### config.mk
export PLATFORM = ihp-sg13g2
export DESIGN_NAME = if_fetch_unit
export DESIGN_NICKNAME = d
export VERILOG_FILES = /design/src/rtl/if_fetch_unit.sv
export SDC_FILE = /design/constraint.sdc
export NUM_CORES = 1
export LEC_CHECK = 0
export CAP_MARGIN = 20
export CORE_ASPECT_RATIO = 1.1
export CORE_UTILIZATION = 38
export CTS_CLUSTER_SIZE = 7
export DETAILED_ROUTE_END_ITERATION = 8
export DONT_BUFFER_PORTS = 1
export GPL_ROUTABILITY_DRIVEN = 1
export PLACE_DENSITY_LB_ADDON = 0.25
export SLEW_MARGIN = 20
export SYNTH_ARGS = -nofsm -noshare
export SYNTH_HDL_FRONTEND = slang
export SYNTH_SLANG_ARGS = --single-unit
### constraint.sdc
create_clock -name clk -period 3.1 [get_ports clk]
set_input_delay 0.31 -clock clk [delete_from_list [all_inputs] [get_ports clk]]
set_output_delay 0.31 -clock clk [all_outputs]
set_load 0.005 [all_outputs]
### src/rtl/if_fetch_unit.sv
// Instruction fetch stage: sequential PC generation, single-outstanding imem handshake,
// small instruction FIFO feeding IF/ID. Optional IF_PERF_CNT_EN adds fetch/flush counters.
module if_fetch_unit #(
    parameter logic [31:0] RESET_PC   = 32'h00000000,
    parameter int unsigned FIFO_DEPTH = 2,
    parameter logic [31:0] NOP_INSTR  = 32'h00000013
) (
    input  logic        clk,
    input  logic        reset,
    input  logic        stall,
    input  logic        flush,
    input  logic [31:0] redirect_pc,
    output logic        imem_req,
    output logic [31:0] imem_addr,
    input  logic        imem_ack,
    input  logic [31:0] imem_rdata,
    output logic [31:0] instr_out,
    output logic [31:0] PC_out,
    output logic        fetch_valid
`ifdef IF_PERF_CNT_EN
    ,
    output logic [31:0] fetch_cnt,
    output logic [31:0] flush_cnt
`endif
);

    localparam int unsigned AW = (FIFO_DEPTH > 1) ? $clog2(FIFO_DEPTH) : 1;
    localparam int unsigned CW = AW + 1;
    localparam logic [CW-1:0] DEPTH_C = CW'(FIFO_DEPTH);

    typedef enum logic [1:0] {
        IDLE,
        REQ,
        DROP
    } state_t;

    state_t          state, state_n;
    logic            req_n;
    logic [31:0]     addr_n;
    logic [31:0]     fetch_pc, fetch_pc_n;
    logic [31:0]     redirect_aligned;

    logic [31:0]     fifo_instr [FIFO_DEPTH];
    logic [31:0]     fifo_pc    [FIFO_DEPTH];
    logic [AW-1:0]   wr_ptr, rd_ptr;
    logic [CW-1:0]   count, count_n;
    logic            push, pop;

    assign redirect_aligned = redirect_pc & 32'hFFFF_FFFC;

    // Acks arriving under flush or while draining a dropped request never enter the FIFO.
    assign push    = (state == REQ) && imem_ack && !flush;
    assign pop     = fetch_valid && !stall && !flush;
    assign count_n = flush ? '0 : (count + CW'(push) - CW'(pop));

    always_comb begin
        state_n    = state;
        req_n      = imem_req;
        addr_n     = imem_addr;
        fetch_pc_n = fetch_pc;
        if (flush) begin
            fetch_pc_n = redirect_aligned;
        end
        unique case (state)
            IDLE: begin
                if (!flush && (count < DEPTH_C)) begin
                    state_n = REQ;
                    req_n   = 1'b1;
                    addr_n  = fetch_pc;
                end
            end
            REQ: begin
                if (flush) begin
                    // The outstanding request must still complete; only its data is dropped.
                    if (imem_ack) begin
                        state_n = IDLE;
                        req_n   = 1'b0;
                    end else begin
                        state_n = DROP;
                    end
                end else if (imem_ack) begin
                    fetch_pc_n = fetch_pc + 32'd4;
                    if (count_n < DEPTH_C) begin
                        addr_n = fetch_pc + 32'd4;
                    end else begin
                        state_n = IDLE;
                        req_n   = 1'b0;
                    end
                end
            end
            DROP: begin
                if (imem_ack) begin
                    state_n = IDLE;
                    req_n   = 1'b0;
                end
            end
            default: begin
                state_n = IDLE;
                req_n   = 1'b0;
            end
        endcase
    end

    always_ff @(posedge clk or posedge reset) begin
        if (reset) begin
            state     <= IDLE;
            imem_req  <= 1'b0;
            imem_addr <= RESET_PC;
            fetch_pc  <= RESET_PC;
        end else begin
            state     <= state_n;
            imem_req  <= req_n;
            imem_addr <= addr_n;
            fetch_pc  <= fetch_pc_n;
        end
    end

    always_ff @(posedge clk or posedge reset) begin
        if (reset) begin
            wr_ptr <= '0;
            rd_ptr <= '0;
            count  <= '0;
        end else begin
            if (flush) begin
                wr_ptr <= '0;
                rd_ptr <= '0;
            end else begin
                wr_ptr <= wr_ptr + AW'(push);
                rd_ptr <= rd_ptr + AW'(pop);
            end
            count <= count_n;
        end
    end

    always_ff @(posedge clk) begin
        if (push) begin
            fifo_instr[wr_ptr] <= (imem_rdata == 32'h0) ? NOP_INSTR : imem_rdata;
            fifo_pc[wr_ptr]    <= imem_addr;
        end
    end

    always_comb begin
        fetch_valid = (count != '0);
        instr_out   = NOP_INSTR;
        PC_out      = 32'h0;
        if (fetch_valid) begin
            instr_out = fifo_instr[rd_ptr];
            PC_out    = fifo_pc[rd_ptr];
        end
    end

`ifdef IF_PERF_CNT_EN
    always_ff @(posedge clk or posedge reset) begin
        if (reset) begin
            fetch_cnt <= '0;
            flush_cnt <= '0;
        end else begin
            fetch_cnt <= fetch_cnt + 32'(push);
            flush_cnt <= flush_cnt + 32'(flush);
        end
    end
`endif

endmodule

### ihp-sg13g2_excerpts/config.mk
# Excerpt of ihp-sg13g2/config.mk
# A value set with ?= is a default, which the design's own settings replace.
export DONT_USE_CELLS += \
sg13g2_lgcp_1 \
sg13g2_sighold \
sg13g2_slgcp_1 \
sg13g2_dfrbp_2
export IO_PLACER_V ?= Metal2
export IO_PLACER_H ?= Metal3
export CORE_MARGIN ?= 17.5
export PLACE_DENSITY ?= 0.65
export MIN_ROUTING_LAYER    ?= Metal2
export MAX_ROUTING_LAYER    ?= Metal5
### ihp-sg13g2_excerpts/tech.lef
# Excerpt of ihp-sg13g2/lef/sg13g2_tech.lef
LAYER Metal1
  TYPE ROUTING ;
  DIRECTION HORIZONTAL ;
  PITCH 0.42 ;
  WIDTH 0.16 ;
END Metal1
LAYER Metal2
  TYPE ROUTING ;
  DIRECTION VERTICAL ;
  PITCH 0.48 ;
  WIDTH 0.20 ;
END Metal2
LAYER Metal3
  TYPE ROUTING ;
  DIRECTION HORIZONTAL ;
  PITCH 0.42 ;
  WIDTH 0.20 ;
END Metal3
LAYER Metal4
  TYPE ROUTING ;
  DIRECTION VERTICAL ;
  PITCH 0.48 ;
  WIDTH 0.20 ;
END Metal4
LAYER Metal5
  TYPE ROUTING ;
  DIRECTION HORIZONTAL ;
  PITCH 0.42 ;
  WIDTH 0.20 ;
END Metal5
# Excerpt of ihp-sg13g2/lef/sg13g2_stdcell.lef
SITE CoreSite
  CLASS CORE ;
  SIZE 0.48 BY 3.78 ;
END CoreSite
### ihp-sg13g2_excerpts/setRC.tcl
# Excerpt of ihp-sg13g2/setRC.tcl
# kohm/um and pF/um, for estimates until the routed wires are extracted.
set_layer_rc -layer Metal2 -resistance 2.53519E-03 -capacitance 1.69121E-04
set_layer_rc -layer Metal3 -resistance 1.54329E-03 -capacitance 1.82832E-04
set_layer_rc -layer Metal4 -resistance 6.31424E-04 -capacitance 1.66454E-04
set_layer_rc -layer Metal5 -resistance 6.84051E-04 -capacitance 8.57431E-05
set_wire_rc -signal -resistance 2.07259E-03 -capacitance 1.73072E-04
set_wire_rc -clock -resistance 2.48603E-03 -capacitance 1.44812E-04
### ihp-sg13g2_excerpts/cells.lib
/* Excerpt of the cell library that the flow read, with its values unchanged. It holds, for a
   selection of cell families, the type with the most total area after synthesis. Some cells of the
   worst setup path after layout are included. Some of that path's arcs have their delay table, in
   full. Of an arc's conditions, only those that set its delay on the path are kept. Further tables
   are examples, with their first few index points only. Everything else is left out. */
/* ihp-sg13g2/lib/sg13g2_stdcell_typ_1p20V_25C.lib */
library (sg13g2_stdcell_typ_1p20V_25C) {
  delay_model : table_lookup;
  capacitive_load_unit (1,pf);
  leakage_power_unit : "1pW";
  time_unit : "1ns";
  voltage_unit : "1V";
  nom_temperature : 25;
  nom_voltage : 1.2;
  operating_conditions (sg13g2_stdcell_typ_1p20V_25C) {
    process : 1;
    temperature : 25;
    voltage : 1.2;
  }
  power_lut_template (POWER_7x7ds1) {
    variable_1 : input_transition_time;
    variable_2 : total_output_net_capacitance;
  }
  lu_table_template (TIMING_DELAY_7x7ds1) {
    variable_1 : input_net_transition;
    variable_2 : total_output_net_capacitance;
  }
  power_lut_template (passive_POWER_7x1ds1) {
    variable_1 : input_transition_time;
  }
  cell (sg13g2_a21oi_1) {
    area : 9.072;
    cell_leakage_power : 114.477;
    pin (Y) {
      direction : "output";
      function : "!((A1*A2)+B1)";
      timing () {
        related_pin : "B1";
        timing_sense : negative_unate;
        timing_type : combinational;
        when : "(A1 * !A2)";
        cell_fall (TIMING_DELAY_7x7ds1) {
          index_1 ("0.0186, 0.0966, 0.174, 0.3294, 0.6408, 1.263, 2.5074");
          index_2 ("0.001, 0.0234, 0.039, 0.0648, 0.108, 0.18, 0.3");
          values ( \
            "0.0222611, 0.0743531, 0.10908, 0.166455, 0.262454, 0.422416, 0.68893", \
            "0.0440485, 0.120523, 0.158282, 0.216673, 0.31273, 0.47274, 0.739557", \
            "0.0556424, 0.155019, 0.199287, 0.263072, 0.361697, 0.521813, 0.78804", \
            "0.0705636, 0.206756, 0.263456, 0.340963, 0.451861, 0.618426, 0.885465", \
            "0.0902977, 0.282609, 0.35997, 0.462048, 0.600134, 0.793414, 1.07854", \
            "0.11463, 0.387467, 0.498386, 0.638619, 0.826027, 1.07259, 1.41312", \
            "0.142128, 0.521548, 0.682962, 0.887897, 1.14802, 1.48885, 1.93339" \
          );
        }
      }
    }
    pin (A1) {
      direction : "input";
      capacitance : 0.00301392;
      rise_capacitance : 0.00298592;
      fall_capacitance : 0.00304192;
    }
    pin (A2) {
      direction : "input";
      capacitance : 0.00304949;
      rise_capacitance : 0.00309582;
      fall_capacitance : 0.00300316;
    }
    pin (B1) {
      direction : "input";
      capacitance : 0.00287829;
      rise_capacitance : 0.0029488;
      fall_capacitance : 0.00280779;
    }
  }
  cell (sg13g2_dfrbpq_1) {
    area : 48.9888;
    cell_leakage_power : 510.516;
    pin (Q) {
      direction : "output";
      function : "IQ";
      timing () {
        related_pin : "CLK";
        timing_sense : non_unate;
        timing_type : rising_edge;
        cell_fall (TIMING_DELAY_7x7ds1) {
          index_1 ("0.0186, 0.0966, 0.174, 0.3294, 0.6408, 1.263, 2.5074");
          index_2 ("0.001, 0.0234, 0.039, 0.0648, 0.108, 0.18, 0.3");
          values ( \
            "0.154285, 0.209118, 0.243731, 0.300859, 0.396453, 0.555453, 0.820278", \
            "0.191894, 0.246853, 0.281603, 0.338701, 0.434144, 0.593605, 0.857955", \
            "0.217177, 0.272107, 0.306819, 0.363899, 0.459339, 0.618299, 0.883161", \
            "0.253708, 0.308658, 0.343414, 0.400468, 0.495945, 0.654813, 0.919667", \
            "0.304544, 0.359502, 0.394272, 0.451322, 0.546755, 0.705678, 0.97054", \
            "0.373717, 0.428682, 0.463415, 0.520528, 0.615938, 0.774976, 1.03977", \
            "0.460282, 0.51517, 0.549932, 0.607023, 0.702482, 0.861511, 1.12629" \
          );
        }
      }
    }
    pin (CLK) {
      direction : "input";
      capacitance : 0.00276968;
      rise_capacitance : 0.00296935;
      fall_capacitance : 0.00253673;
      internal_power () {
        rise_power (passive_POWER_7x1ds1) {
          index_1 ("0.0186, 0.0966, 0.174");
          values ( \
            "0.0110468, 0.0106605, 0.0106869" \
          );
        }
      }
    }
    pin (D) {
      direction : "input";
      capacitance : 0.00141962;
      rise_capacitance : 0.00140953;
      fall_capacitance : 0.00142972;
    }
    pin (RESET_B) {
      direction : "input";
      capacitance : 0.00508666;
      rise_capacitance : 0.00509659;
      fall_capacitance : 0.00507838;
    }
    ff (IQ,IQN) {
      clear : "RESET_B'";
      clocked_on : "CLK";
      next_state : "D";
    }
  }
  cell (sg13g2_mux2_1) {
    area : 18.144;
    cell_leakage_power : 246.339;
    pin (X) {
      direction : "output";
      function : "(!S*A0)+(S*A1)";
      internal_power () {
        related_pin : "S";
        rise_power (POWER_7x7ds1) {
          index_1 ("0.0186, 0.0966, 0.174");
          index_2 ("0.001, 0.0234, 0.039");
          values ( \
            "0.00907677, 0.00945737, 0.00948487", \
            "0.00898543, 0.00934673, 0.00940513", \
            "0.00895423, 0.00924473, 0.00930633" \
          );
        }
      }
    }
    pin (A0) {
      direction : "input";
      capacitance : 0.00278055;
      rise_capacitance : 0.00282301;
      fall_capacitance : 0.00273808;
    }
    pin (A1) {
      direction : "input";
      capacitance : 0.00288461;
      rise_capacitance : 0.0029269;
      fall_capacitance : 0.00284232;
    }
    pin (S) {
      direction : "input";
      capacitance : 0.00505031;
      rise_capacitance : 0.00509659;
      fall_capacitance : 0.00500403;
    }
  }
  cell (sg13g2_nand2_1) {
    area : 7.2576;
    cell_leakage_power : 81.2456;
    pin (Y) {
      direction : "output";
      function : "!(A*B)";
    }
    pin (A) {
      direction : "input";
      capacitance : 0.00288593;
      rise_capacitance : 0.00292764;
      fall_capacitance : 0.00284422;
    }
    pin (B) {
      direction : "input";
      capacitance : 0.00297812;
      rise_capacitance : 0.00309603;
      fall_capacitance : 0.0028602;
    }
  }
}
## Yosys cells after proc, flatten, opt, wreduce, memory -nomap -nowiden

Memories as Yosys holds them, arrays and structs flattened.
Cells that the tools add are included.

| storage, ports and cells | value |
|---|---|
| flip-flop bits (word level) | 71 |
| latch bits | 0 |
| bits in writable memories | 128 |
| memory bits (read-only) | 0 |
| bits of input ports | 69 |
| output and inout port bits | 98 |
| logic and storage cells | 69 |
| memories | 2 |

| cells by class | value |
|---|---|
| add/sub/neg operators | 5 |
| multiply operators | 0 |
| div/mod/pow operators | 0 |
| magnitude comparators | 2 |
| equal/unequal tests | 9 |
| shifts and indexed selects | 0 |
| mux-type cells | 30 |
| bitwise gates (word level) | 0 |
| reductions and logical operators | 14 |

Memory list:

| memory | words | width | rd ports | clocked after Yosys merged registers in | wr ports | line | source |
|---|---|---|---|---|---|---|---|
| fifo_instr | 2 | 32 | 1 | 0 | 1 | 43 | `logic [31:0] fifo_instr [FIFO_DEPTH];` |
| fifo_pc | 2 | 32 | 1 | 0 | 1 | 44 | `logic [31:0] fifo_pc [FIFO_DEPTH];` |

Operators by type and width:

| cell | count |
|---|---|
| 2-to-1 mux 32 bit | 11 |
| one-hot mux 32 bit (2 select lines) | 1 |
| adder 32 x 3 -> 32 bit, second input constant | 1 |
| zero test 32 bit | 1 |
| 2-to-1 mux 2 bit | 7 |
| 2-to-1 mux 1 bit | 9 |
| inequality test 2 bit, second input constant | 4 |
| inequality test 3 bit, second input constant | 2 |
| one-hot mux 2 bit (3 select lines) | 1 |
| logical AND 1 bit | 5 |
| AND reduction 5 bit | 1 |
| less-than comparator 2 bit, second input constant | 2 |
| AND reduction 4 bit | 1 |
| nonzero test 2 bit | 2 |
| one-hot mux 1 bit (3 select lines) | 1 |
| AND reduction 3 bit | 1 |
| adder 1 bit | 2 |
| adder 2 x 1 -> 2 bit | 1 |
| equality test 2 x 1 -> 1 bit, second input constant | 1 |
| equality test 2 bit, second input constant | 1 |
| zero test 1 bit | 2 |
| zero test 2 bit | 1 |
| inequality test 2 x 1 -> 1 bit, second input constant | 1 |
| subtractor 2 x 1 -> 2 bit | 1 |

## Depth between registers and ports, before layout

| logic depth | value |
|---|---|
| depth in word-level cells | 11 |
| mapped depth | 9 |
| gate-level depth less buffers | 5 |

## Worst setup path before layout

Ideal clock, no wire load.

| path | value |
|---|---|
| kind | input port to flip-flop |
| start point | input port imem_ack |
| end point | memory fifo_pc[0][10] |
| setup time | 0.122 ns |
| arrival | 1.149 ns |
| data required time | 2.978 ns |
| setup slack | 1.829 ns |
| stages | 7 |
| buffers on the path | 4 |
| path through | buf_2 -> nand3b_1 -> buf_4 -> nor3_1 -> buf_4 -> buf_4 -> mux2_1 |

| on the way | value |
|---|---|
| longest elaborated chain between the ends | 4 |

Ends and longest elaborated chain:

| element | line | source |
|---|---|---|
| start: declaration | 15 | `input logic imem_ack,` |
| logical AND 1 bit (2 in a row) | 52 | `assign push = (state == REQ) && imem_ack && !flush;` |
| 2-to-1 mux 1 bit | 136 | `if (push) begin` |
| 2-to-1 mux 1 bit (not written as such) | 138 | `fifo_pc[wr_ptr] <= imem_addr;` |
| end: declaration | 44 |  |

No other way between the ends.

## Worst setup path after layout

| path | value |
|---|---|
| start point | register count[1] |
| end point | output port PC_out[25] |

| on the way | value |
|---|---|
| longest elaborated chain between the ends | 2 |

Ends and longest elaborated chain:

| element | line | source |
|---|---|---|
| start: declaration | 46 | `logic [CW-1:0] count, count_n;` |
| start signal: assignment | 131 | `count <= count_n;` |
| nonzero test 2 bit | 143 | `fetch_valid = (count != '0);` |
| 2-to-1 mux 32 bit | 146 | `if (fetch_valid) begin` |
| end: declaration | 18 | `output logic [31:0] PC_out,` |

No other way between the ends.

## Cells and area after synthesis, for the excerpt's cell types

Cells by type:

| cell type | count | area of all instances (um^2) |
|---|---|---|
| dfrbpq_1 | 199 | 9748.8 |
| mux2_1 | 160 | 2903.0 |
| nand2_1 | 108 | 783.8 |
| a21oi_1 | 70 | 635.0 |
| other types (28) | 383 | 4243.8 |
| total | 920 | 18314.5 |

## Worst setup path after layout, arc by arc

With extracted wires. A load is pins plus wire; the timer also models wire resistance, so a delay can differ from the table's value at that load.

| start of the path | value |
|---|---|
| kind | flip-flop to output port |
| clock arrival at the launching flip-flop | 0.3718 ns |

Arcs:

| cell type | timing arc | edge in and out | wire delay to the input (ns) | input slew (ns) | load (pF) | arc delay (ns) | arrival at the output (ns) |
|---|---|---|---|---|---|---|---|
| dfrbpq_1 | CLK to Q | rise to fall | 0.0000 | 0.0302 | 0.0343 | 0.2385 | 0.6103 |
| nor2_1 | B to Y | fall to rise | 0.0003 | 0.1106 | 0.0586 | 0.4118 | 1.0224 |
| buf_1 | A to X | rise to rise | 0.0008 | 0.4880 | 0.0464 | 0.2892 | 1.3124 |
| buf_1 | A to X | rise to rise | 0.0017 | 0.1953 | 0.0239 | 0.1764 | 1.4905 |
| buf_1 | A to X | rise to rise | 0.0003 | 0.1046 | 0.0277 | 0.1633 | 1.6540 |
| a21oi_1 | B1 to Y | rise to fall | 0.0002 | 0.1193 | 0.0114 | 0.0861 | 1.7404 |

| at the end point | value |
|---|---|
| arrival | 1.7406 ns |
| data required time | 2.7900 ns |
| setup slack | 1.0494 ns |

==> run_results.csv <==
group,metric,value,unit
outcome,outcome,"complete, but fails checks",
outcome,violations,"fanout limit",
timing,worstMarginPinSlew,0.488,ns
floorplan,core.rowCount,60,
timing,drv_slew,0,
finish,fillers,2780,
detailed_routing,drt_iter0_drc,262,
timing,rsz0062_at_grt,"no",
floorplan,die_height,265,um
place,gp_congestion,0.510,
detailed_routing,drt_wl_total,33700,um
global_route,grtUsageTotal,6.72,%
timing,fmax,488,MHz
yosys,synth.distinct_cells,32,
global_route,antenna_found_initial,0,
critical_path,cp_top_family,"buffers and inverters",
global_route,grt_pass1_vias,6914,
timing,slew_headroom,80.5,%
clock_tree,cts_max_level,5,
detailed_routing,avgViaCountPerCell,5.76,
yosys,syn_inst,920,
yosys,syn_area,0.0183,sq mm
global_route,grt_overflow,0,
critical_path,cp.required,2.79,ns
clock_tree,clk_pin_slew_worst_paths,0.03,ns
critical_path,crit_chain,"nor2_1 > buf_1 > buf_1 > buf_1 > a21oi_1",
pwr,p_leak,1760,nW
floorplan,nWellTaps,0,
min_path,min_path_type,"in -> reg",
timing,min_period,2.05,ns
floorplan,die_area,0.0648,sq mm
floorplan,core,0.0474,sq mm
yosys,synth-seq-cells,199,
finish,synthToLayoutAreaGrowth,15.0,%
critical_path,rr_worst_depth,7,
timing,drv_fanout,2,
detailed_routing,route.vias.total,6578,
detailed_routing,drc,0,
global_route,grt_max_degree,70,
timing,final.setup.tns,0,ns
global_route,grt_pass1_wl,49300,um
critical_path,start_kind,"register",
pwr,vdd.ir_drop.worst,4.54,mV
floorplan,die_w,244,um
critical_path,worst-setup-path-type,"reg -> out",
critical_path,endpoint_kind,"output port",
min_path,hold_depth,1,
finish,final_area,0.0211,sq mm
flow_run,drv_cap,0,
detailed_routing,wl_per_cell,29.5,um
place,place_area,0.0189,sq mm
finish,final_common_cell,"dfrbpq_1",
finish,mostFrequentLayoutCells,"dfrbpq_1, mux2_1, tiehi",
detailed_routing,postRouteAntennaNets,0,
finish,n_antenna_cell,0,
timing,finalHoldViolCount,0,
critical_path,cp.arrival,1.74,ns
timing,final-setup-viol-count,0,
clock_tree,cts.sinks,199,
floorplan,ios,167,
critical_path,cp_slowest_cell,"nor2_1",
critical_path,cp.depth,5,
yosys,yosysWarnings,1,
finish,final_nets,1207,
yosys,yosysSeqAreaShare,53.2,%
place,hpwl,25400,um
timing,finalCritPeriodShare,66.1,%
critical_path,crit_buf_inv,3,
floorplan,initial_core_util,38.7,%
detailed_routing,first_pass_iters,4,
clock_tree,clk_latency,0.37,ns
clock_tree,clockBufferDepth,3,
pwr,p_per_area,364,mW/mm^2
timing,skew,0.00875,ns
finish,drive_above_1_share,6.04,%
yosys,syn_avg_cell_area,19.9,sq um
critical_path,slowest_delay,0.41,ns
place,io_buffers,0,
clock_tree,cts_root_buffer,"buf_8",
clock_tree,cts_tree,"done",
critical_path,cp_max_fo,8,
clock_tree,numCtsBuffers,49,
critical_path,crit_path_frequent_cell,"buf_1",
==> routing by layer <==
layer	GRT usage [%]	routed length, um	share of wire, %	up-vias
Metal4	0	160	0.47	0
Metal2	15.6	17700	52	2931
Metal3	11.6	15900	47	34
Metal5	0	0	0	-
Metal1	-	-	-	3613
==> cells in the mapped netlist <==
master	n	share of area [%]
dfrbpq_1	199	53
mux2_1	160	16
nand2_1	108	4.3
a21oi_1	70	3.5
nand2b_1	66	3.3
xnor2_1	37	2.9
buf_1	36	1.4
o21ai_1	33	1.6
xor2_1	26	2.1
nor4_1	22	1.3
nor2_1	21	0.83
buf_4	20	1.6
buf_2	19	0.94
nor4_2	18	2.1
nand3_1	15	0.74
nor3_1	15	0.74
inv_1	13	0.39
nand4_1	9	0.53
buf_8	7	0.90
or2_1	6	0.30
and2_1	3	0.15
and3_1	3	0.21
nor2b_1	3	0.15
and4_1	2	0.16
nand3b_1	2	0.14
a21o_1	1	0.069
a221oi_1	1	0.079
a22oi_1	1	0.059
buf_16	1	0.25
nor2b_2	1	0.069
or3_1	1	0.069
tiehi	1	0.040
==> kinds of logic after synthesis <==
group | synth area share (%)
flops | 53.2
compound gates | 5.31
simple gates | 15.1
mux | 15.9
other cells | 0.0396
xor+xnor | 4.99
buf+inv | 5.49
==> registers in the layout (all words and copies together), names as in the netlist <==
register,count
fifo_pc,64
imem_req,1
count,2
wr_ptr,1
fetch_pc,32
rd_ptr,1
state,2
imem_addr,32
fifo_instr,64
==> cell type report <==
cell class / count / area (sq um) / share of cell area [%]
clock buffer: 49 / 1500 / 7.14
sequential: 199 / 9750 / 46.3
inverter: 13 / 70.8 / 0.336
multi-input combinational: 624 / 7550 / 35.9
clock inverter: 7 / 38.1 / 0.181
timing repair buffer: 123 / 1210 / 5.76
tie: 128 / 929 / 4.41
==> power by group <==
| part | internal [mW] | switching [mW] |
|---|---|---|
| sequential | 4.33 | 0.298 |
| combinational | 0.442 | 0.263 |
| clock | 1.54 | 0.789 |
| total | 6.32 | 1.35 |
==> path summary, 6_finish.rpt <==
check,slack (ns),endpoint,startpoint
max,1.05,PC_out[25],count[1]$_DFF_PP0_
min,0.02,fetch_pc[31]$_DFF_PP0_,flush
max reg2reg,1.27,fifo_instr[1][22]$_DFFE_PP_,state[0]$_DFFE_PP0P_
min reg2reg,0.27,fetch_pc[0]$_DFFE_PP0P_,fetch_pc[0]$_DFFE_PP0P_
max in group asynchronous,2.15,imem_addr[21]$_DFFE_PP0P_,reset
min in group asynchronous,0.18,fetch_pc[8]$_DFF_PP0_,reset
==> through the flow <==
step	setup WS [ns]	utilization, %	power [mW]	cells	hold slack (ns)
finish	1.05	44.5	7.67	1143	0.0215
global route	0.704	44.5	7.99	1143	0.00136
CTS	0.895	43.4	7.71	1112	0.000598
detailed placement	1.21	40.0	5.35	1052	0.268
global placement	1.22	40.0	5.33	1052	0.264
floorplan	1.34	-	5.15	1047	0.257
==> what timing repair did <==
item,in CTS,in global routing
gates resized for setup,0,0
setup buffers,0,0
hold buffers,4,31
setup endpoints to repair,0,0
endpoints found under the hold margin,7,43
(Power assumes the default switching activity.)
